### src/rtl/mem_stage_ctrl.sv
// MEM-stage controller: owns the stack pointer, maps memory-class ops onto the data/stack memory
// and sequences the two-access INT/RTI ops. Define STACK_GUARD_EN to add the sticky stack_err output.
module mem_stage_ctrl #(
  parameter int unsigned DATA_W = 32,
  parameter int unsigned ADDR_W = 32,
  parameter int unsigned MEM_AW = 11,
  parameter int unsigned FLAG_W = 3,
  parameter int unsigned RD_W   = 3
) (
  input  logic              clk,
  input  logic              rst,
  input  logic              ex_valid,
  input  logic [3:0]        ex_op,
  input  logic [ADDR_W-1:0] ex_ea,
  input  logic [DATA_W-1:0] ex_wdata,
  input  logic [DATA_W-1:0] ex_pc_next,
  input  logic [FLAG_W-1:0] ex_flags,
  input  logic [RD_W-1:0]   ex_rd,
  output logic              mem_we,
  output logic              mem_re,
  output logic [ADDR_W-1:0] mem_addr,
  output logic [DATA_W-1:0] mem_wdata,
  input  logic [DATA_W-1:0] mem_rdata,
  output logic              stall_o,
  output logic              wb_we,
  output logic [RD_W-1:0]   wb_rd,
  output logic [DATA_W-1:0] wb_data,
  output logic              pc_load,
  output logic [DATA_W-1:0] pc_value,
  output logic              flags_load,
  output logic [FLAG_W-1:0] flags_value,
  output logic [MEM_AW-1:0] sp_o
`ifdef STACK_GUARD_EN
  , output logic            stack_err
`endif
);

  typedef enum logic [1:0] {S_IDLE, S_INT2, S_RTI2} state_t;

  localparam logic [3:0] OP_LOAD  = 4'd1;
  localparam logic [3:0] OP_STORE = 4'd2;
  localparam logic [3:0] OP_PUSH  = 4'd3;
  localparam logic [3:0] OP_POP   = 4'd4;
  localparam logic [3:0] OP_CALL  = 4'd5;
  localparam logic [3:0] OP_RET   = 4'd6;
  localparam logic [3:0] OP_INT   = 4'd7;
  localparam logic [3:0] OP_RTI   = 4'd8;

  localparam logic [MEM_AW-1:0] SP_TOP  = {{(MEM_AW-1){1'b1}}, 1'b0};
  localparam logic [MEM_AW-1:0] SP_STEP = MEM_AW'(2);

`ifdef STACK_GUARD_EN
  localparam bit GUARD = 1'b1;
`else
  localparam bit GUARD = 1'b0;
`endif

  state_t              state_q, state_d;
  logic [MEM_AW-1:0]   sp_q, sp_d, sp_pop;
  logic                do_push, do_pop, push_ok, pop_ok;
  logic [DATA_W-1:0]   push_data;
  logic                want_wb, want_pc, want_flags;
  logic                cap_wb, cap_pc, cap_flags;

  logic                wb_we_q, pc_load_q, flags_load_q;
  logic [RD_W-1:0]     wb_rd_q;
  logic [DATA_W-1:0]   wb_data_q, pc_value_q;
  logic [FLAG_W-1:0]   flags_value_q;

  assign sp_pop  = sp_q + SP_STEP;
  // Guard blocks a push into word 0 and a pop from an empty stack.
  assign push_ok = !(GUARD && (sp_q == '0));
  assign pop_ok  = !(GUARD && (sp_q == SP_TOP));

  // Op decode, memory request and next state
  always_comb begin
    state_d    = state_q;
    sp_d       = sp_q;
    mem_we     = 1'b0;
    mem_re     = 1'b0;
    mem_addr   = '0;
    mem_wdata  = '0;
    stall_o    = 1'b0;
    do_push    = 1'b0;
    do_pop     = 1'b0;
    push_data  = '0;
    want_wb    = 1'b0;
    want_pc    = 1'b0;
    want_flags = 1'b0;
    case (state_q)
      S_IDLE: begin
        if (ex_valid) begin
          case (ex_op)
            OP_LOAD:  begin mem_re = 1'b1; mem_addr = ex_ea; want_wb = 1'b1; end
            OP_STORE: begin mem_we = 1'b1; mem_addr = ex_ea; mem_wdata = ex_wdata; end
            OP_PUSH:  begin do_push = 1'b1; push_data = ex_wdata; end
            OP_POP:   begin do_pop = 1'b1; want_wb = 1'b1; end
            OP_CALL:  begin do_push = 1'b1; push_data = ex_pc_next; end
            OP_RET:   begin do_pop = 1'b1; want_pc = 1'b1; end
            OP_INT: begin
              do_push   = 1'b1;
              push_data = ex_pc_next;
              stall_o   = 1'b1;
              state_d   = S_INT2;
            end
            OP_RTI: begin
              do_pop     = 1'b1;
              want_flags = 1'b1;
              stall_o    = 1'b1;
              state_d    = S_RTI2;
            end
            default: ;
          endcase
        end
      end
      S_INT2: begin
        do_push   = 1'b1;
        push_data = DATA_W'(ex_flags);
        state_d   = S_IDLE;
      end
      S_RTI2: begin
        do_pop  = 1'b1;
        want_pc = 1'b1;
        state_d = S_IDLE;
      end
      default: state_d = S_IDLE;
    endcase

    if (do_push && push_ok) begin
      mem_we    = 1'b1;
      mem_addr  = ADDR_W'(sp_q);
      mem_wdata = push_data;
      sp_d      = sp_q - SP_STEP;
    end
    if (do_pop && pop_ok) begin
      mem_re   = 1'b1;
      mem_addr = ADDR_W'(sp_pop);
      sp_d     = sp_pop;
    end

    // A suppressed pop produces no result pulse.
    cap_wb    = want_wb    && !(do_pop && !pop_ok);
    cap_pc    = want_pc    && !(do_pop && !pop_ok);
    cap_flags = want_flags && !(do_pop && !pop_ok);

    if (rst) begin
      mem_we  = 1'b0;
      mem_re  = 1'b0;
      stall_o = 1'b0;
    end
  end

  // State, SP and MEM/WB result registers; read data captured at the rise ending the access
  always_ff @(posedge clk) begin
    if (rst) begin
      state_q       <= S_IDLE;
      sp_q          <= SP_TOP;
      wb_we_q       <= 1'b0;
      wb_rd_q       <= '0;
      wb_data_q     <= '0;
      pc_load_q     <= 1'b0;
      pc_value_q    <= '0;
      flags_load_q  <= 1'b0;
      flags_value_q <= '0;
    end else begin
      state_q      <= state_d;
      sp_q         <= sp_d;
      wb_we_q      <= cap_wb;
      pc_load_q    <= cap_pc;
      flags_load_q <= cap_flags;
      if (cap_wb) begin
        wb_rd_q   <= ex_rd;
        wb_data_q <= mem_rdata;
      end
      if (cap_pc)    pc_value_q    <= mem_rdata;
      if (cap_flags) flags_value_q <= mem_rdata[FLAG_W-1:0];
    end
  end

  assign wb_we       = wb_we_q;
  assign wb_rd       = wb_rd_q;
  assign wb_data     = wb_data_q;
  assign pc_load     = pc_load_q;
  assign pc_value    = pc_value_q;
  assign flags_load  = flags_load_q;
  assign flags_value = flags_value_q;
  assign sp_o        = sp_q;

`ifdef STACK_GUARD_EN
  logic stack_err_q;

  // Sticky over/underflow flag
  always_ff @(posedge clk) begin
    if (rst) begin
      stack_err_q <= 1'b0;
    end else if ((do_push && !push_ok) || (do_pop && !pop_ok)) begin
      stack_err_q <= 1'b1;
    end
  end

  assign stack_err = stack_err_q;
`endif

endmodule

### config.mk
export PLATFORM = ihp-sg13g2
export DESIGN_NAME = mem_stage_ctrl
export DESIGN_NICKNAME = d
export VERILOG_FILES = /design/src/rtl/mem_stage_ctrl.sv
export SDC_FILE = /design/constraint.sdc
export NUM_CORES = 1
export LEC_CHECK = 0
export BUFFER_PORTS_ARGS = -buffer_cell sg13g2_buf_4
export CORE_MARGIN = 17
export CORE_UTILIZATION = 44
export CTS_BUF_LIST = sg13g2_buf_4 sg13g2_buf_8
export DETAILED_ROUTE_END_ITERATION = 10
export GPL_ROUTABILITY_DRIVEN = 0
export PLACE_DENSITY = 0.9
export SKIP_LAST_GASP = 1
export SLEW_MARGIN = 20
export SYNTH_ARGS = -nofsm -noshare
export SYNTH_HDL_FRONTEND = slang
export SYNTH_SLANG_ARGS = --single-unit
### constraint.sdc
create_clock -name clk -period 1.1 [get_ports clk]
set_input_delay 0.055 -clock clk [delete_from_list [all_inputs] [get_ports clk]]
set_output_delay 0.055 -clock clk [all_outputs]
set_load 0.03 [all_outputs]
### ihp-sg13g2_excerpts/config.mk
# Excerpt of ihp-sg13g2/config.mk
# A value set with ?= is a default, which the design's own settings replace.
export DONT_USE_CELLS += \
sg13g2_lgcp_1 \
sg13g2_sighold \
sg13g2_slgcp_1 \
sg13g2_dfrbp_2
export IO_PLACER_V ?= Metal2
export IO_PLACER_H ?= Metal3
export CORE_MARGIN ?= 17.5
export PLACE_DENSITY ?= 0.65
export MIN_ROUTING_LAYER    ?= Metal2
export MAX_ROUTING_LAYER    ?= Metal5
### ihp-sg13g2_excerpts/tech.lef
# Excerpt of ihp-sg13g2/lef/sg13g2_tech.lef
LAYER Metal1
  TYPE ROUTING ;
  DIRECTION HORIZONTAL ;
  PITCH 0.42 ;
  WIDTH 0.16 ;
END Metal1
LAYER Metal2
  TYPE ROUTING ;
  DIRECTION VERTICAL ;
  PITCH 0.48 ;
  WIDTH 0.20 ;
END Metal2
LAYER Metal3
  TYPE ROUTING ;
  DIRECTION HORIZONTAL ;
  PITCH 0.42 ;
  WIDTH 0.20 ;
END Metal3
LAYER Metal4
  TYPE ROUTING ;
  DIRECTION VERTICAL ;
  PITCH 0.48 ;
  WIDTH 0.20 ;
END Metal4
LAYER Metal5
  TYPE ROUTING ;
  DIRECTION HORIZONTAL ;
  PITCH 0.42 ;
  WIDTH 0.20 ;
END Metal5
# Excerpt of ihp-sg13g2/lef/sg13g2_stdcell.lef
SITE CoreSite
  CLASS CORE ;
  SIZE 0.48 BY 3.78 ;
END CoreSite
### ihp-sg13g2_excerpts/setRC.tcl
# Excerpt of ihp-sg13g2/setRC.tcl
# kohm/um and pF/um, for estimates until the routed wires are extracted.
set_layer_rc -layer Metal2 -resistance 2.53519E-03 -capacitance 1.69121E-04
set_layer_rc -layer Metal3 -resistance 1.54329E-03 -capacitance 1.82832E-04
set_layer_rc -layer Metal4 -resistance 6.31424E-04 -capacitance 1.66454E-04
set_layer_rc -layer Metal5 -resistance 6.84051E-04 -capacitance 8.57431E-05
set_wire_rc -signal -resistance 2.07259E-03 -capacitance 1.73072E-04
set_wire_rc -clock -resistance 2.48603E-03 -capacitance 1.44812E-04
### ihp-sg13g2_excerpts/cells.lib
/* An excerpt, not the whole library; the values are those that the flow read. Cells: for some kinds
   of gate, the type with the most instances after synthesis (run 1). It also covers part of the
   worst setup path after synthesis (run 1). Delay tables are given for some arcs of that path, cut
   to the rows and columns near its slews and loads. Where several tables fit an arc's edges, the
   slowest sets its delay; tables that set no delay on this path are left out. Further tables are
   examples, with their first few index points only. Everything else is left out. */
/* ihp-sg13g2/lib/sg13g2_stdcell_typ_1p20V_25C.lib */
library (sg13g2_stdcell_typ_1p20V_25C) {
  delay_model : table_lookup;
  capacitive_load_unit (1,pf);
  leakage_power_unit : "1pW";
  time_unit : "1ns";
  voltage_unit : "1V";
  nom_temperature : 25;
  nom_voltage : 1.2;
  operating_conditions (sg13g2_stdcell_typ_1p20V_25C) {
    process : 1;
    temperature : 25;
    voltage : 1.2;
  }
  lu_table_template (TIMING_DELAY_7x7ds1) {
    variable_1 : input_net_transition;
    variable_2 : total_output_net_capacitance;
  }
  power_lut_template (passive_POWER_7x1ds1) {
    variable_1 : input_transition_time;
  }
  cell (sg13g2_a21oi_1) {
    area : 9.072;
    cell_leakage_power : 114.477;
    pin (Y) {
      direction : "output";
      function : "!((A1*A2)+B1)";
    }
    pin (A1) {
      direction : "input";
      capacitance : 0.00301392;
      rise_capacitance : 0.00298592;
      fall_capacitance : 0.00304192;
    }
    pin (A2) {
      direction : "input";
      capacitance : 0.00304949;
      rise_capacitance : 0.00309582;
      fall_capacitance : 0.00300316;
    }
    pin (B1) {
      direction : "input";
      capacitance : 0.00287829;
      rise_capacitance : 0.0029488;
      fall_capacitance : 0.00280779;
    }
  }
  cell (sg13g2_a221oi_1) {
    area : 14.5152;
    pin (Y) {
      direction : "output";
      function : "!((A1*A2)+(B1*B2)+C1)";
      timing () {
        related_pin : "B1";
        timing_sense : negative_unate;
        timing_type : combinational;
        when : "(A1 * !A2 * B2 * !C1)";
        cell_fall (TIMING_DELAY_7x7ds1) {
          index_1 ("0.0966, 0.174");
          index_2 ("0.001, 0.0234, 0.039");
          values ( \
            "0.0772352, 0.182867, 0.247744", \
            "0.0973099, 0.22022, 0.288454" \
          );
        }
      }
    }
    pin (A1) {
      direction : "input";
      capacitance : 0.00296655;
      rise_capacitance : 0.00294125;
      fall_capacitance : 0.00299185;
    }
    pin (A2) {
      direction : "input";
      capacitance : 0.00300247;
      rise_capacitance : 0.00305076;
      fall_capacitance : 0.00295419;
    }
    pin (B1) {
      direction : "input";
      capacitance : 0.00292453;
      rise_capacitance : 0.00291621;
      fall_capacitance : 0.00293285;
    }
    pin (B2) {
      direction : "input";
      capacitance : 0.00302059;
      rise_capacitance : 0.00308525;
      fall_capacitance : 0.00295594;
    }
    pin (C1) {
      direction : "input";
      capacitance : 0.0028559;
      rise_capacitance : 0.00293337;
      fall_capacitance : 0.00277843;
    }
  }
  cell (sg13g2_buf_16) {
    area : 45.36;
    pin (X) {
      direction : "output";
      function : "A";
      timing () {
        related_pin : "A";
        timing_sense : positive_unate;
        timing_type : combinational;
        cell_rise (TIMING_DELAY_7x7ds1) {
          index_1 ("0.0966, 0.174, 0.3294");
          index_2 ("0.001, 0.3744, 0.624");
          values ( \
            "0.09361, 0.168776, 0.212744", \
            "0.118026, 0.195208, 0.238981", \
            "0.153532, 0.234971, 0.278392" \
          );
        }
      }
    }
    pin (A) {
      direction : "input";
      capacitance : 0.0170499;
      rise_capacitance : 0.0173358;
      fall_capacitance : 0.016764;
    }
  }
  cell (sg13g2_dfrbpq_1) {
    area : 48.9888;
    cell_leakage_power : 510.516;
    pin (Q) {
      direction : "output";
      function : "IQ";
    }
    pin (CLK) {
      direction : "input";
      capacitance : 0.00276968;
      rise_capacitance : 0.00296935;
      fall_capacitance : 0.00253673;
      internal_power () {
        rise_power (passive_POWER_7x1ds1) {
          index_1 ("0.0186, 0.0966, 0.174");
          values ( \
            "0.0110468, 0.0106605, 0.0106869" \
          );
        }
      }
    }
    pin (D) {
      direction : "input";
      capacitance : 0.00141962;
      rise_capacitance : 0.00140953;
      fall_capacitance : 0.00142972;
    }
    pin (RESET_B) {
      direction : "input";
      capacitance : 0.00508666;
      rise_capacitance : 0.00509659;
      fall_capacitance : 0.00507838;
    }
    ff (IQ,IQN) {
      clear : "RESET_B'";
      clocked_on : "CLK";
      next_state : "D";
    }
  }
  cell (sg13g2_inv_1) {
    area : 5.4432;
    cell_leakage_power : 63.0032;
    pin (Y) {
      direction : "output";
      function : "!(A)";
    }
    pin (A) {
      direction : "input";
      capacitance : 0.00286745;
      rise_capacitance : 0.0029192;
      fall_capacitance : 0.00281571;
    }
  }
  cell (sg13g2_nand2_1) {
    area : 7.2576;
    cell_leakage_power : 81.2456;
    pin (Y) {
      direction : "output";
      function : "!(A*B)";
    }
    pin (A) {
      direction : "input";
      capacitance : 0.00288593;
      rise_capacitance : 0.00292764;
      fall_capacitance : 0.00284422;
    }
    pin (B) {
      direction : "input";
      capacitance : 0.00297812;
      rise_capacitance : 0.00309603;
      fall_capacitance : 0.0028602;
    }
  }
  cell (sg13g2_nand4_1) {
    area : 10.8864;
    pin (Y) {
      direction : "output";
      function : "!(A*B*C*D)";
      timing () {
        related_pin : "D";
        timing_sense : negative_unate;
        timing_type : combinational;
        cell_fall (TIMING_DELAY_7x7ds1) {
          index_1 ("0.0186, 0.0966, 0.174");
          index_2 ("0.001, 0.0234, 0.039");
          values ( \
            "0.0829563, 0.26089, 0.383439", \
            "0.108794, 0.289985, 0.412895", \
            "0.1265, 0.313436, 0.436884" \
          );
        }
      }
    }
    pin (A) {
      direction : "input";
      capacitance : 0.00287103;
      rise_capacitance : 0.00290247;
      fall_capacitance : 0.00283958;
    }
    pin (B) {
      direction : "input";
      capacitance : 0.00301034;
      rise_capacitance : 0.00310698;
      fall_capacitance : 0.00291369;
    }
    pin (C) {
      direction : "input";
      capacitance : 0.00302907;
      rise_capacitance : 0.00313842;
      fall_capacitance : 0.00291972;
    }
    pin (D) {
      direction : "input";
      capacitance : 0.00299934;
      rise_capacitance : 0.00312127;
      fall_capacitance : 0.00287742;
    }
  }
  cell (sg13g2_nor3_2) {
    area : 16.3296;
    pin (Y) {
      direction : "output";
      function : "!(A+B+C)";
      timing () {
        related_pin : "B";
        timing_sense : negative_unate;
        timing_type : combinational;
        cell_rise (TIMING_DELAY_7x7ds1) {
          index_1 ("0.174, 0.3294, 0.6408");
          index_2 ("0.001, 0.0468");
          values ( \
            "0.103805, 0.324675", \
            "0.121817, 0.374676", \
            "0.144463, 0.459076" \
          );
        }
      }
    }
    pin (A) {
      direction : "input";
      capacitance : 0.00575969;
      rise_capacitance : 0.00569391;
      fall_capacitance : 0.00582547;
    }
    pin (B) {
      direction : "input";
      capacitance : 0.0057518;
      rise_capacitance : 0.00575015;
      fall_capacitance : 0.00575344;
    }
    pin (C) {
      direction : "input";
      capacitance : 0.00557185;
      rise_capacitance : 0.00574315;
      fall_capacitance : 0.00540054;
    }
  }
  cell (sg13g2_o21ai_1) {
    area : 9.072;
    pin (Y) {
      direction : "output";
      function : "!((A1+A2)*B1)";
      timing () {
        related_pin : "A2";
        timing_sense : negative_unate;
        timing_type : combinational;
        cell_rise (TIMING_DELAY_7x7ds1) {
          index_1 ("0.0186, 0.0966, 0.174");
          index_2 ("0.001, 0.0234, 0.039");
          values ( \
            "0.0584838, 0.216364, 0.323736", \
            "0.0878974, 0.251992, 0.359716", \
            "0.108542, 0.286795, 0.394957" \
          );
        }
      }
    }
    pin (A1) {
      direction : "input";
      capacitance : 0.00337155;
      rise_capacitance : 0.00346418;
      fall_capacitance : 0.00327892;
    }
    pin (A2) {
      direction : "input";
      capacitance : 0.0033406;
      rise_capacitance : 0.00352754;
      fall_capacitance : 0.00315366;
    }
    pin (B1) {
      direction : "input";
      capacitance : 0.00320963;
      rise_capacitance : 0.00329962;
      fall_capacitance : 0.00311964;
    }
  }
}
# After elaboration in Yosys (flattened, before gate mapping)
# Cells that the tools add are included.
# word_totals
in_bits,141
ff_bits,86
mem_count,0
ram_bits,0
latch_bits,0
rom_bits,0
# classes
shift,0
n_mux,44
bitwise,1
reduce_logical,11
n_addsub,2
n_eq_ne,10
magnitude_cmp,0
multipliers,0
div_mod_pow,0
# ops
operator,count
two-way mux 32 bit,10
one-hot mux 32 bit (2 select lines),2
two-way mux 1 bit,26
two-way mux 11 bit,2
"== test 4 x 3 -> 1 bit, second input constant",4
"adder 11 x 2 -> 11 bit, second input constant",1
"subtractor 11 x 2 -> 11 bit, second input constant",1
OR reduction 2 bit,5
"== test 4 x 2 -> 1 bit, second input constant",2
one-hot mux 1 bit (2 select lines),3
OR reduction 3 bit,2
"== test 4 x 1 -> 1 bit, second input constant",1
"== test 4 bit, second input constant",1
one-hot mux 2 bit (2 select lines),1
nonzero test 2 bit,2
"== test 2 x 1 -> 1 bit, second input constant",1
"== test 2 bit, second input constant",1
logical NOT 2 bit,1
AND reduction 2 bit,1
inverter 1 bit,1

# Depth between registers and ports, before layout
# Gate-level depths: netlist (run 1).
# logic_depth
depth_word,7
depth_mapped,9

# Worst setup path before layout (run 1)
# Ideal clock, no wire load.
# synth_path
path_type,reg2out
from,register sp_q[4] (netlist: sp_o[4])
to,output mem_addr[10]
n_path_buf,1
stages_incl_launch_ff,7
t_arrival_ns,1.216
required_ns,1.045
slack_ns,-0.171
cell_sequence,dfrbpq_1 -> buf_16 -> nand4_1 -> nor3_2 -> a221oi_1 -> o21ai_1 -> nand3_1
# synth_via
elab_chain_len,2
# synth_lines
element,line_no,rtl
start: declaration,59,"logic [MEM_AW-1:0] sp_q, sp_d, sp_pop;"
start signal: assignment,167,sp_q <= sp_d;
adder 11 x 2 -> 11 bit,70,assign sp_pop = sp_q + SP_STEP;
two-way mux 32 bit,135,if (do_pop && pop_ok) begin
end: declaration,21,"output logic [ADDR_W-1:0] mem_addr,"
# No other way between the ends.

# Final worst setup path (run 1)
# layout_path
from,register state_q[0]
to,output mem_wdata[26]
# layout_via
elab_chain_len,3
# layout_lines
element,line_no,rtl
start: declaration,58,"state_t state_q, state_d;"
start signal: assignment,166,state_q <= state_d;
== test 2 x 1 -> 1 bit / logical NOT 2 bit (equally long branches),90,case (state_q)
"one-hot mux 32 bit (2 select lines), or another cell as far along",90,
two-way mux 32 bit *,129,if (do_push && push_ok) begin
end: declaration,22,"output logic [DATA_W-1:0] mem_wdata,"
# Every way passes the cells marked *; elsewhere a longest branch is shown, timed or not.

# Cells and area after synthesis (run 1), for the excerpt's cell types
# synth_cell_usage
lib_cell,count,total_area_um2
nand2_1,152,1103.2
dfrbpq_1,85,4164.0
a21oi_1,75,680.4
inv_1,41,223.2
o21ai_1,12,108.9
a221oi_1,5,72.6
buf_16,4,181.4
nor3_2,3,49.0
nand4_1,2,21.8
types not in the excerpt (27),219,2309.9
all cells,598,8914.3

# Worst setup path after synthesis (run 1), arc by arc
# Ideal clock, no wire load.
# synth_path_start
path_type,reg2out
launch_clk_at_ns,0.0000
# synth_path_arcs
lib_cell,arc,edges,input_transition_ns,fanout,load_cap_pF,cell_delay_ns
dfrbpq_1,CLK to Q,rise to rise,0.0000,2,0.0473,0.2790
buf_16,A to X,rise to rise,0.1990,9,0.0258,0.1289
nand4_1,D to Y,rise to fall,0.0292,4,0.0144,0.1935
nor3_2,B to Y,fall to rise,0.1913,5,0.0147,0.1728
a221oi_1,B1 to Y,rise to fall,0.1427,1,0.0032,0.1003
o21ai_1,A2 to Y,fall to rise,0.0796,1,0.0029,0.0954
nand3_1,A to Y,rise to fall,0.0743,1,0.0300,0.2461
# synth_capture
t_arrival_ns,1.2160
required_ns,1.0450
slack_ns,-0.1710

==> results of run 1 <==
-- area by class of cell --
cell class	instances	area [um2]	share of cell area (%)
tie cells	86	624.2	3.589
repair buffers	457	7434	42.74
inverters	41	228.6	1.315
clock buffers	17	401.0	2.306
clock inverters	15	81.65	0.4695
multi-input cells	413	4451	25.59
flip-flops and latches	85	4171	23.99
-- kinds of logic (layout without fill, tap and decap cells) --
| family | Yosys count | after routing | synth area share, % |
|---|---|---|---|
| other | 2 | 86 | 0.1628 |
| multiplexers | 12 | 12 | 2.442 |
| XOR/XNOR | 2 | 2 | 0.3257 |
| buffers and inverters | 98 | 530 | 10.77 |
| AO/OA/AOI/OAI | 140 | 140 | 15.63 |
| flip-flops | 85 | 85 | 46.71 |
| AND/OR/NAND/NOR | 259 | 259 | 23.96 |
-- cells in the mapped netlist --
library cell,count,area (um2)
a21o_1,2,25.40
a21oi_1,75,680.4
a21oi_2,2,29.03
a221oi_1,5,72.58
a22oi_1,44,477.3
and2_1,26,235.9
and3_2,1,12.70
and4_1,1,14.52
buf_1,21,152.4
buf_16,4,181.4
buf_2,18,163.3
buf_4,10,145.2
buf_8,4,94.35
dfrbpq_1,85,4164
inv_1,41,223.2
mux2_1,12,217.7
nand2_1,152,1103
nand2b_1,12,108.9
nand3_1,9,81.65
nand3b_1,5,63.50
nand4_1,2,21.77
nor2_1,18,130.6
nor2b_1,7,63.50
nor3_1,6,54.43
nor3_2,3,48.99
nor4_1,1,10.89
nor4_2,2,43.55
o21ai_1,12,108.9
or2_1,10,90.72
or2_2,1,10.89
or3_1,2,25.40
or4_1,1,14.52
tiehi,1,7.258
tielo,1,7.258
xnor2_1,1,14.52
xor2_1,1,14.52
-- repair_timing --
action,CTS,global route
pin swaps,52,84
endpoints found under the setup margin,124,149
setup buffers,27,17
hold buffers,21,11
gates resized for setup,78,214
endpoints found under the hold margin,22,15
-- worst paths after layout --
path	depth (start not counted)	slack [ns]	start	endpoint
worst max-delay path	8	-0.37	state_q[0]$_SDFFE_PP0P_	mem_wdata[26]
worst min-delay path	3	0.006	ex_rd[1]	wb_rd[1]$_SDFFE_PP0P_
worst max register to register	9	-0.19	state_q[0]$_SDFFE_PP0P_	pc_value[10]$_SDFFE_PP0P_
worst min register to register	2	0.30	pc_value[2]$_SDFFE_PP0P_	pc_value[2]$_SDFFE_PP0P_
-- critical path, cell delays in order, from the launching register on --
cell      delay [ns]
dfrbpq_1        0.18
or2_1           0.13
buf_1           0.08
nor3_2          0.13
and2_2          0.21
buf_4           0.15
a22oi_1         0.11
inv_1           0.09
buf_8           0.10
-- power by group --
group / switching, mW / internal [mW] / total (mW)
Combinational: 0.743 / 0.831 / 1.57
Clock: 0.919 / 1.17 / 2.09
Sequential: 0.0424 / 4.24 / 4.28
Total: 1.71 / 6.24 / 7.94
-- state kept, by name (all words and copies together) (netlist names) --
register	flops
state_q	2
flags_load	1
sp_o	10
wb_rd	3
pc_load	1
wb_we	1
wb_data	32
flags_value	3
pc_value	32
-- per-layer routing --
layer	global-route usage (%)	part of all wire (%)
Metal2	33.84	53
Metal3	18.01	38
Metal4	0.4651	8.2
Metal5	0	0.053
-- stage by stage --
step / hold slack, ns / setup WS [ns] / power (mW)
floorplan: 0.1608 / -0.08294 / 4.903
global placement: 0.2255 / -0.01568 / 5.485
detailed placement: 0.2319 / -0.07656 / 5.508
CTS: 0.00007755 / -0.2312 / 7.646
global route: 0.0005806 / -0.4310 / 8.151
finish: 0.006432 / -0.3692 / 7.945
==> metrics.md, run 1 <==
| Metric | Value |
|---|---|
| Result of the run | complete, but fails checks |
| Failing checks | fanout limit, setup timing |
| Standard-cell rows | 37 |
| Total CTS buffers | 17 |
| Maximum clock skew at final layout | 0.008019 ns |
| Most common cell after layout, fill and taps aside | buf_4 |
| Core outline area | 19800 um2 |
| Clock edge transition at the registers on the reported setup and hold paths | 0.03 ns |
| Netlist area before placement | ~8900 um2 |
| Length of routed Metal3 wiring | around 14000 um |
| First-pass iteration count of the detailed router | 5 |
| Post-layout nets | approximately 1200 |
| H-Tree Depth | 4 |
| Flip-flop and latch count after synthesis | 85 |
| Wire length of the first global-routing pass | between 40000 and 50000 um |
| Max_slew headroom | 88.50% |
| TritonCTS clock tree | done |
| Setup TNS after final layout | -26.63 ns |
| Maximum buffer depth of the clock tree | 2 |
| Period utilization | 133.6% |
| Detailed Route WL | 35750 um |
| Count of unresolved DRC violations after routing | 0 |
| Period minus WS final | approximately 1.5 ns |
| Wire length on Metal2 | 19040 um |
| Most frequent cells in the layout | 258 x buf_4, 85 x tiehi, 84 x buf_8 |
| Maximum fanout count along the critical path | 7 |
| Upper clock frequency limit | 680.6 MHz |
| # port buffers | 290 |
| Violation count after the first detailed-route iteration | between 600 and 700 |
| Post-Layout Cell Count | 1114 |
| Summed area of non-filler cells in the final layout | 17390 um2 |
| Sequential fraction of the synthesis area | between 40% and 50% |
| Setup WS post-layout | -0.3692 ns |
| Max Cap Violations | 0 |
| Leak Pwr | ~400 nW |
| Max-slew violation total from the final report | 0 |
| RSZ-0062 raised after global routing | true |
| Fillers | 536 |
| GRT Residual Overflow | 0 |
| Total via count in the routed design | 6500 |
| Initial Util | 45.02% |
| Number of distinct standard cells referenced by the synthesized netlist | 36 |
| Antenna violations before repair | 0 |
| Horizontal extent of the die | 176.4 um |
| DP HPWL | 22790 um |
| Layout overhead on the synthesized area | 95.05% |
| Placed cell count | 1014 |
| Via-per-instance ratio | about 5.8 |
| Floorplan die area | 31100 um2 |
| Tapcells | 0 |
| Number of clock sinks | 85 |
| Arrival time of the worst setup path | 1.41 ns |
| Number of endpoints with negative hold slack in the final report | 0 |
| Number of ports placed on the die boundary | 292 |
| Data required time at the worst endpoint | 1.04 ns |
| Avg Cell Area, Syn | 14.91 um2 |
| Worst supply voltage drop on vdd | 13840 uV |
| Overall global routing resource usage | 12.61% |
| Final setup viols | 147 |
| # diodes | 0 |
| Util after Layout | between 80 and 90% |
| Routed wl Metal4 | 2938 um |
| CP startpoint kind | register |
| Post-route antenna net violation count | 0 |
| Pin count of the biggest net entering global routing | 17 |
| PwrDens | 456.8 nW/um2 |
| Die Height | 176.4 um |
| Share of post-route cells with drive strength above 1 | just under 50% |
| Tightest Hold Check Type | in -> reg |
| Number of instances in the synthesized netlist | 598 |
| Wire length per cell | 32.09 um |
| Number of global-route vias before repair | just under 6000 |
| Post-DP Area | 14110 um2 |
| Cell at the root of the clock tree | buf_8 |
| Tightest Pin Transition | 0.2884 ns |
| Warning count from the yosys run | 1 |
| Max-fanout violation count | 1 |
| Crit path capture type | output port |
| Clock latency of the later-clocked register in the worst-skew pair | between 0.2 and 0.25 ns |
| Startpoint-to-endpoint class of the critical path | reg -> out |
Note: power is estimated with default switching activity, not from simulation.
==> run 2, diff against run 1 <==
--- a/config.mk
+++ b/config.mk
@@ -11,6 +11,7 @@
 export CTS_BUF_LIST = sg13g2_buf_4 sg13g2_buf_8
 export DETAILED_ROUTE_END_ITERATION = 10
 export GPL_ROUTABILITY_DRIVEN = 0
+export MAX_ROUTING_LAYER = Metal4
 export PLACE_DENSITY = 0.9
 export SKIP_LAST_GASP = 1
 export SLEW_MARGIN = 20
==> run 2 against run 1 <==
The run still ends with fanout limit, setup timing unresolved. Global-route usage grew 4.9 points. First-iteration DRC count shrank 10%. Clock skew shrank 0.0024 ns. Final cell count shrank 0.27%. Worst setup slack lost 0.0021 ns. Sequential share of layout area grew 0.060 points. Clock power is essentially flat. Critical path type unchanged. Critical endpoint is now mem_wdata[15].
==> metrics.md, run 2 (synthesis gave the netlist of run 1 again) <==
| Metric | Value |
|---|---|
| TritonCTS clock tree | done |
| Maximum clock skew at final layout | 0.005607 ns (-0.002412 ns) |
| Number of clock sinks | 85 (unchanged) |
| Standard-cell rows | 37 (unchanged) |
| Horizontal extent of the die | 176.4 um (unchanged) |
| Maximum fanout count along the critical path | 7 (unchanged) |
| Antenna violations before repair | 0 (unchanged) |
| Combinational share of power | 19.7% (about the same) |
| Delay of the slowest cell on the worst path | 0.22 ns (about the same) |
| Number of cells traversed by the worst register-to-register path | 9 (unchanged) |
| Failing checks | fanout limit, setup timing |
| DP HPWL | 22790 um (unchanged) |
| # port buffers | 290 (unchanged) |
| Startpoint-to-endpoint class of the critical path | reg -> out |
| Detailed Route WL | 34730 um (-2.9%) |
| Max_slew headroom | 88.35% (-0.15 points) |
| Tightest hold margin | 0.01628 ns (+0.009852 ns) |
| Post-route antenna net violation count | 0 (unchanged) |
| FF-to-FF Start | state_q[0]$_SDFFE_PP0P_ |
| Final setup viols | 147 (unchanged) |
| Violation count after the first detailed-route iteration | 573 (-10%) |
| Floorplan die area | 31100 um2 (unchanged) |
| Data required time at the worst endpoint | 1.04 ns (about the same) |
| Tightest Pin Transition | 0.2922 ns (+0.003804 ns) |
| Result of the run | complete, but fails checks |
| Max-fanout violation count | 1 (unchanged) |
| Max-slew violation total from the final report | 0 (unchanged) |
| Internal power summed over all cells | 6.235 mW (about the same) |
| Max Cap Violations | 0 (unchanged) |
| # diodes | 0 (unchanged) |
| Die Height | 176.4 um (unchanged) |
| Initial Util | 45.02% (unchanged) |
| Layout overhead on the synthesized area | 94.57% |
| Clock power share | 26.0% (-0.3 points) |
| Share of post-route cells with drive strength above 1 | 49.23% (about the same) |
| Leak Pwr | 395.6 nW (about the same) |
| Pin count of the biggest net entering global routing | 17 (unchanged) |
| Most frequent cells in the layout | 258 x buf_4, 85 x tiehi, 84 x buf_8 |
| Net Sw Power | 1.663 mW (-2.5%) |
| Upper clock frequency limit | 679.7 MHz (-0.14%) |
| Worst supply voltage drop on vdd | 12640 uV (-8.7%) |
| Setup WS post-layout | -0.3713 ns (-0.002089 ns) |
| Setup slack of the most critical reg-to-reg path | -0.20 ns (about the same) |
| Total via count in the routed design | 6307 (-3.0%) |
| Setup TNS after final layout | -26.87 ns (-0.2439 ns) |
| Pre-CTS WS | -0.07656 ns (unchanged) |
| Clock edge transition at the registers on the reported setup and hold paths | 0.03 ns (about the same) |
| PwrDens | 455.3 nW/um2 (-0.33%) |
| Fillers | 545 (+1.7%) |
| Via-per-instance ratio | 5.677 (-2.7%) |
| Number of endpoints with negative hold slack in the final report | 0 (unchanged) |
| Sequence of cells on the critical path | or2_1 > buf_1 > nor3_2 > and2_2 > buf_2 > a22oi_1 > inv_1 > buf_4 |
| Number of ports placed on the die boundary | 292 (unchanged) |
| Count of unresolved DRC violations after routing | 0 (unchanged) |
| GRT Residual Overflow | 0 (unchanged) |
| Tightest Hold Check Type | in -> reg |
| Core outline area | 19800 um2 (unchanged) |
| CP top delay family | simple AND/OR/NAND/NOR gates |
| Arrival time of the worst setup path | 1.42 ns (about the same) |
| Sw frac | 21.06% (-0.41 points) |
| Maximum buffer depth of the clock tree | 2 (unchanged) |
| First-pass iteration count of the detailed router | 5 (unchanged) |
| Portion of total power attributed to sequential cells | 54.2% (+0.3 points) |
| RSZ-0062 raised after global routing | true |
| WHS Endpoint | wb_rd[1]$_SDFFE_PP0P_ |
| Cell at the root of the clock tree | buf_8 |
| Total CTS buffers | 17 (unchanged) |
| Post-layout nets | 1239 (-0.24%) |
| Overall global routing resource usage | 17.51% (+4.9 points) |
| Wire length per cell | 31.26 um (-2.6%) |
| Total power draw | 7.898 mW (-0.58%) |
| R2r endpoint | pc_value[10]$_SDFFE_PP0P_ |
| Worst Path Buf+Inv | 4 (unchanged) |
| CP startpoint kind | register |
| H-Tree Depth | 4 (unchanged) |
| Most common cell after layout, fill and taps aside | buf_4 |
| Clock latency of the later-clocked register in the worst-skew pair | 0.23 ns (about the same) |
| Period minus WS final | 1.471 ns (+0.002089 ns) |
| Worst min-delay path startpoint | ex_rd[1] |
| Tapcells | 0 (unchanged) |
| Wire length of the first global-routing pass | 44370 um (+0.42%) |
| Crit path capture type | output port |
| Period utilization | 133.8% (+0.19 points) |
| WHS Path Cells | 3 (unchanged) |
| Number of global-route vias before repair | 6004 (+0.60%) |
| Standard cell with the maximum stage delay on the critical path | and2_2 |
-- run 2: per-layer routing --
layer | track usage, % | routed length (um) | vias to the layer above
Metal2 | 34.00 | 18860 | 3004
Metal3 | 17.95 | 13350 | 323
Metal4 | 0.4651 | 2509 | 0
Metal1 | - | - | 2980
Metal5 | - | 0 | -
-- run 2: worst register-to-register path: cells and delay by family (launching register included) --
kind / cells / stage delay, ns
AOI/OAI and AO/OA: 2 / 0.24
buffers and inverters: 4 / 0.37
DFF: 1 / 0.18
and+or+nand+nor: 3 / 0.37
-- run 2: what timing repair did --
| action | 4_1_cts | 5_1_grt |
|---|---|---|
| endpoints found under the hold margin | 22 | 13 |
| setup endpoints to repair | 124 | 149 |
| setup buffers | 27 | 16 |
| pin swaps | 52 | 82 |
| resized for setup | 78 | 213 |
| hold buffers | 21 | 9 |
-- run 2: through the flow --
stage / cells / cell area [um2] / utilization [%]
after floorplan: 682 / 9553 / -
after global placement: 1013 / 14110 / 71.22
after detailed placement: 1014 / 14110 / 71.26
after CTS: 1090 / 15690 / 79.20
after global routing: 1111 / 17350 / 87.60
final: 1111 / 17350 / 87.60
-- run 2: worst max-delay path by stage --
stage / slack [ns] / start / depth (start not counted) / to
3_3_place_gp: -0.02 / state_q[0]$_SDFFE_PP0P_ / 8 / wb_data[8]$_SDFFE_PP0P_
3_5_place_dp: -0.08 / state_q[0]$_SDFFE_PP0P_ / 8 / wb_data[4]$_SDFFE_PP0P_
5_1_grt: -0.45 / state_q[0]$_SDFFE_PP0P_ / 8 / mem_wdata[15]
4_1_cts: -0.23 / state_q[1]$_SDFFE_PP0P_ / 8 / mem_wdata[29]
6_report: -0.37 / state_q[0]$_SDFFE_PP0P_ / 8 / mem_wdata[15]
2_1_floorplan: -0.08 / sp_o[1]$_SDFFE_PP1P_ / 6 / mem_addr[10]
-- run 2: power by group through the flow --
| stage | logic [mW] | clock network (mW) | registers (mW) |
|---|---|---|---|
| after detailed placement | 1.19 | 0 | 4.32 |
| after global placement | 1.17 | 0 | 4.32 |
| final | 1.56 | 2.06 | 4.28 |
| after global routing | 1.64 | 2.20 | 4.29 |
| after floorplan | 0.523 | 0 | 4.38 |
| after CTS | 1.33 | 2.04 | 4.28 |
-- run 2: layout make-up --
type                       instances  area [um2]  area share (%)
clock buffer                      17       401.0           2.311
clock inverter                    15       81.65          0.4707
inverter                          41       228.6           1.318
multi-input combinational        413        4447           25.64
sequential                        85        4171           24.05
tie                               86       624.2           3.598
timing repair buffer             454        7394           42.62
==> run 3, diff against run 2 <==
--- a/config.mk
+++ b/config.mk
@@ -18,3 +18,4 @@
 export SYNTH_ARGS = -nofsm -noshare
 export SYNTH_HDL_FRONTEND = slang
 export SYNTH_SLANG_ARGS = --single-unit
+export TNS_END_PERCENT = 50
==> run 3 against run 2 <==
Critical path type unchanged. Critical endpoint is now mem_wdata[29]. Final area down 7.5%. Largest cell class unchanged. Sequential share of layout area grew 2.0 points. The run still ends with fanout limit, setup timing unresolved. Non-clock buffer count fell by 9. Die area is the same. Via count down 3.4%. Critical path depth did not move. Power down 1.5%. Utilization decreased by 6.6 points.
==> metrics.md, run 3 (synthesis gave the netlist of run 1 again) <==
| Metric | Value |
|---|---|
| Clock edge transition at the registers on the reported setup and hold paths | 0.03 ns (about the same) |
| Most frequent cells in the layout | 259 x buf_4, 139 x nand2_1, 85 x buf_8, 85 x tiehi, 80 x dfrbpq_1 |
| Wire length on Metal2 | 17820 um (-5.6%) |
| Standard-cell rows | 37 (unchanged) |
| FF-to-FF Start | state_q[0]$_SDFFE_PP0P_ |
| Total via count in the routed design | 6091 (-3.4%) |
| Number of clock sinks | 85 (unchanged) |
| Startpoint-to-endpoint class of the critical path | reg -> out |
| Maximum fanout count along the critical path | 6 (-1) |
| # diodes | 0 (unchanged) |
| Data required time at the worst endpoint | 1.04 ns (about the same) |
| Setup WS post-layout | -0.2513 ns (+0.1200 ns) |
| Total CTS buffers | 17 (unchanged) |
| Tightest Hold Check Type | in -> reg |
| Tightest Pin Transition | 0.2132 ns (-0.07903 ns) |
| Share of post-route cells with drive strength above 1 | 37.39% (-12 points) |
| Worst supply voltage drop on vdd | 9513 uV (-25%) |
| Wire length of the first global-routing pass | 45090 um (+1.6%) |
| First-pass iteration count of the detailed router | 5 (unchanged) |
| DP HPWL | 22630 um (-0.70%) |
| TritonCTS clock tree | done |
| Cell at the root of the clock tree | buf_8 |
| Max Cap Violations | 0 (unchanged) |
| Result of the run | complete, but fails checks |
| Layout overhead on the synthesized area | 79.95% |
| Wire length per cell | 29.53 um (-5.5%) |
| Length of routed Metal3 wiring | 12740 um (-4.6%) |
| Number of global-route vias before repair | 6099 (+1.6%) |
| Post-route antenna net violation count | 0 (unchanged) |
| Die Height | 176.4 um (unchanged) |
| Violation count after the first detailed-route iteration | 518 (-9.6%) |
| Routed wl Metal4 | 1980 um (-21%) |
| Crit path capture type | output port |
| Initial Util | 45.02% (unchanged) |
| Core outline area | 19800 um2 (unchanged) |
| PwrDens | 485.1 nW/um2 (+6.5%) |
| Period utilization | 122.8% (-11 points) |
| Detailed Route WL | 32540 um (-6.3%) |
| H-Tree Depth | 4 (unchanged) |
| Clock latency of the later-clocked register in the worst-skew pair | 0.23 ns (about the same) |
| Highest metal layer used by the detailed router | Metal4 |
| Failing checks | fanout limit, setup timing |
| Antenna violations before repair | 0 (unchanged) |
| Pin count of the biggest net entering global routing | 17 (unchanged) |
| GRT Residual Overflow | 0 (unchanged) |
| Worst min-delay path startpoint | mem_rdata[20] |
| Upper clock frequency limit | 740.0 MHz (+8.9%) |
| Floorplan die area | 31100 um2 (unchanged) |
| Post-layout nets | 1230 (-0.73%) |
| Number of cells traversed by the worst register-to-register path | 8 (-1) |
| RSZ-0062 raised after global routing | true |
| R2r endpoint | wb_data[26]$_SDFFE_PP0P_ |
| Period minus WS final | 1.351 ns (-0.1200 ns) |
| Horizontal extent of the die | 176.4 um (unchanged) |
| Most common cell after layout, fill and taps aside | buf_4 |
| Overall global routing resource usage | 17.90% (+0.39 points) |
| Max_slew headroom | 91.50% (+3.2 points) |
| Setup slack of the most critical reg-to-reg path | -0.12 ns (+0.08 ns) |
| Placed cell count | 1018 (+0.39%) |
| CP startpoint kind | register |
| Setup TNS after final layout | -17.45 ns (+9.422 ns) |
| WHS Endpoint | pc_value[20]$_SDFFE_PP0P_ |
| Via-per-instance ratio | 5.527 (-2.6%) |
| # port buffers | 290 (unchanged) |
| Max-fanout violation count | 1 (unchanged) |
| Final setup viols | 140 (-4.8%) |
| Number of ports placed on the die boundary | 292 (unchanged) |
| Arrival time of the worst setup path | 1.30 ns (-0.12 ns) |
| Fillers | 731 (+34%) |
| Max-slew violation total from the final report | 0 (unchanged) |
| Maximum clock skew at final layout | 0.009964 ns (+0.004357 ns) |
| Count of unresolved DRC violations after routing | 0 (unchanged) |
| Post-Layout Cell Count | 1102 (-0.81%) |
| Leak Pwr | 425.4 nW (+7.5%) |
| Maximum buffer depth of the clock tree | 2 (unchanged) |
| Pre-CTS WS | -0.1032 ns (-0.02664 ns) |
| WHS Path Cells | 3 (unchanged) |
| Tapcells | 0 (unchanged) |
| Number of endpoints with negative hold slack in the final report | 0 (unchanged) |
[run 3: changes by cell type in the layout (fill, tap and decap cells not counted), sizes merged]
cell         before  now
dlygate4sd3      30   26
buf             441  436
[run 3: worst max path at each step]
stage / start / end / slack, ns / cells after the start
6_report: state_q[0]$_SDFFE_PP0P_ / mem_wdata[29] / -0.25 / 8
2_1_floorplan: sp_o[1]$_SDFFE_PP1P_ / mem_addr[10] / -0.08 / 6
5_1_grt: state_q[0]$_SDFFE_PP0P_ / mem_wdata[29] / -0.34 / 8
3_5_place_dp: state_q[0]$_SDFFE_PP0P_ / wb_data[21]$_SDFFE_PP0P_ / -0.10 / 7
4_1_cts: state_q[1]$_SDFFE_PP0P_ / mem_wdata[21] / -0.18 / 8
3_3_place_gp: state_q[0]$_SDFFE_PP0P_ / wb_data[17]$_SDFFE_PP0P_ / -0.01 / 7
[run 3: layout make-up]
class,instances,area [um2],area share [%]
clock buffer,17,401.0,2.499
clock inverter,15,81.65,0.5089
inverter,41,234.1,1.459
multi-input combinational,413,3892,24.26
sequential,85,4173,26.01
tie,86,624.2,3.890
timing repair buffer,445,6639,41.38
[run 3: repair_timing]
item	in CTS	in global routing
endpoints found under the hold margin	26	3
endpoints found under the setup margin	107	149
cloned	0	0
resized for setup	64	51
hold buffers	23	3
pin swaps	32	35
setup buffers	21	12
[run 3: power by group]
part / total [mW] / switching, mW / internal [mW]
clock network: 2.04 / 0.876 / 1.17
registers: 4.28 / 0.0386 / 4.24
logic: 1.46 / 0.694 / 0.765
total: 7.78 / 1.61 / 6.17
[run 3: critical path, stage by stage (launching register included)]
cell      delay [ns]
dfrbpq_1        0.17
or2_1           0.15
nor3_2          0.14
and2_2          0.17
buf_8           0.10
buf_8           0.07
a22oi_1         0.09
inv_1           0.08
buf_8           0.09
[run 3: metrics by stage]
stage                     utilization (%)  hold WS [ns]  cell area (um2)  power, mW
after floorplan                         -        0.1608             9535      4.900
after global routing                81.02      0.004009            16040      8.020
after CTS                           78.57     0.0008600            15560      7.679
final                               81.02       0.01411            16040      7.783
after global placement              71.19        0.2241            14100      5.477
after detailed placement            71.22        0.2302            14110      5.505
[run 3: layer usage]
metal   up-vias  global-route usage, %
Metal5        -                      -
Metal4        0                 0.4506
Metal3      285                  18.36
Metal2     2846                  34.75
Metal1     2960                      -
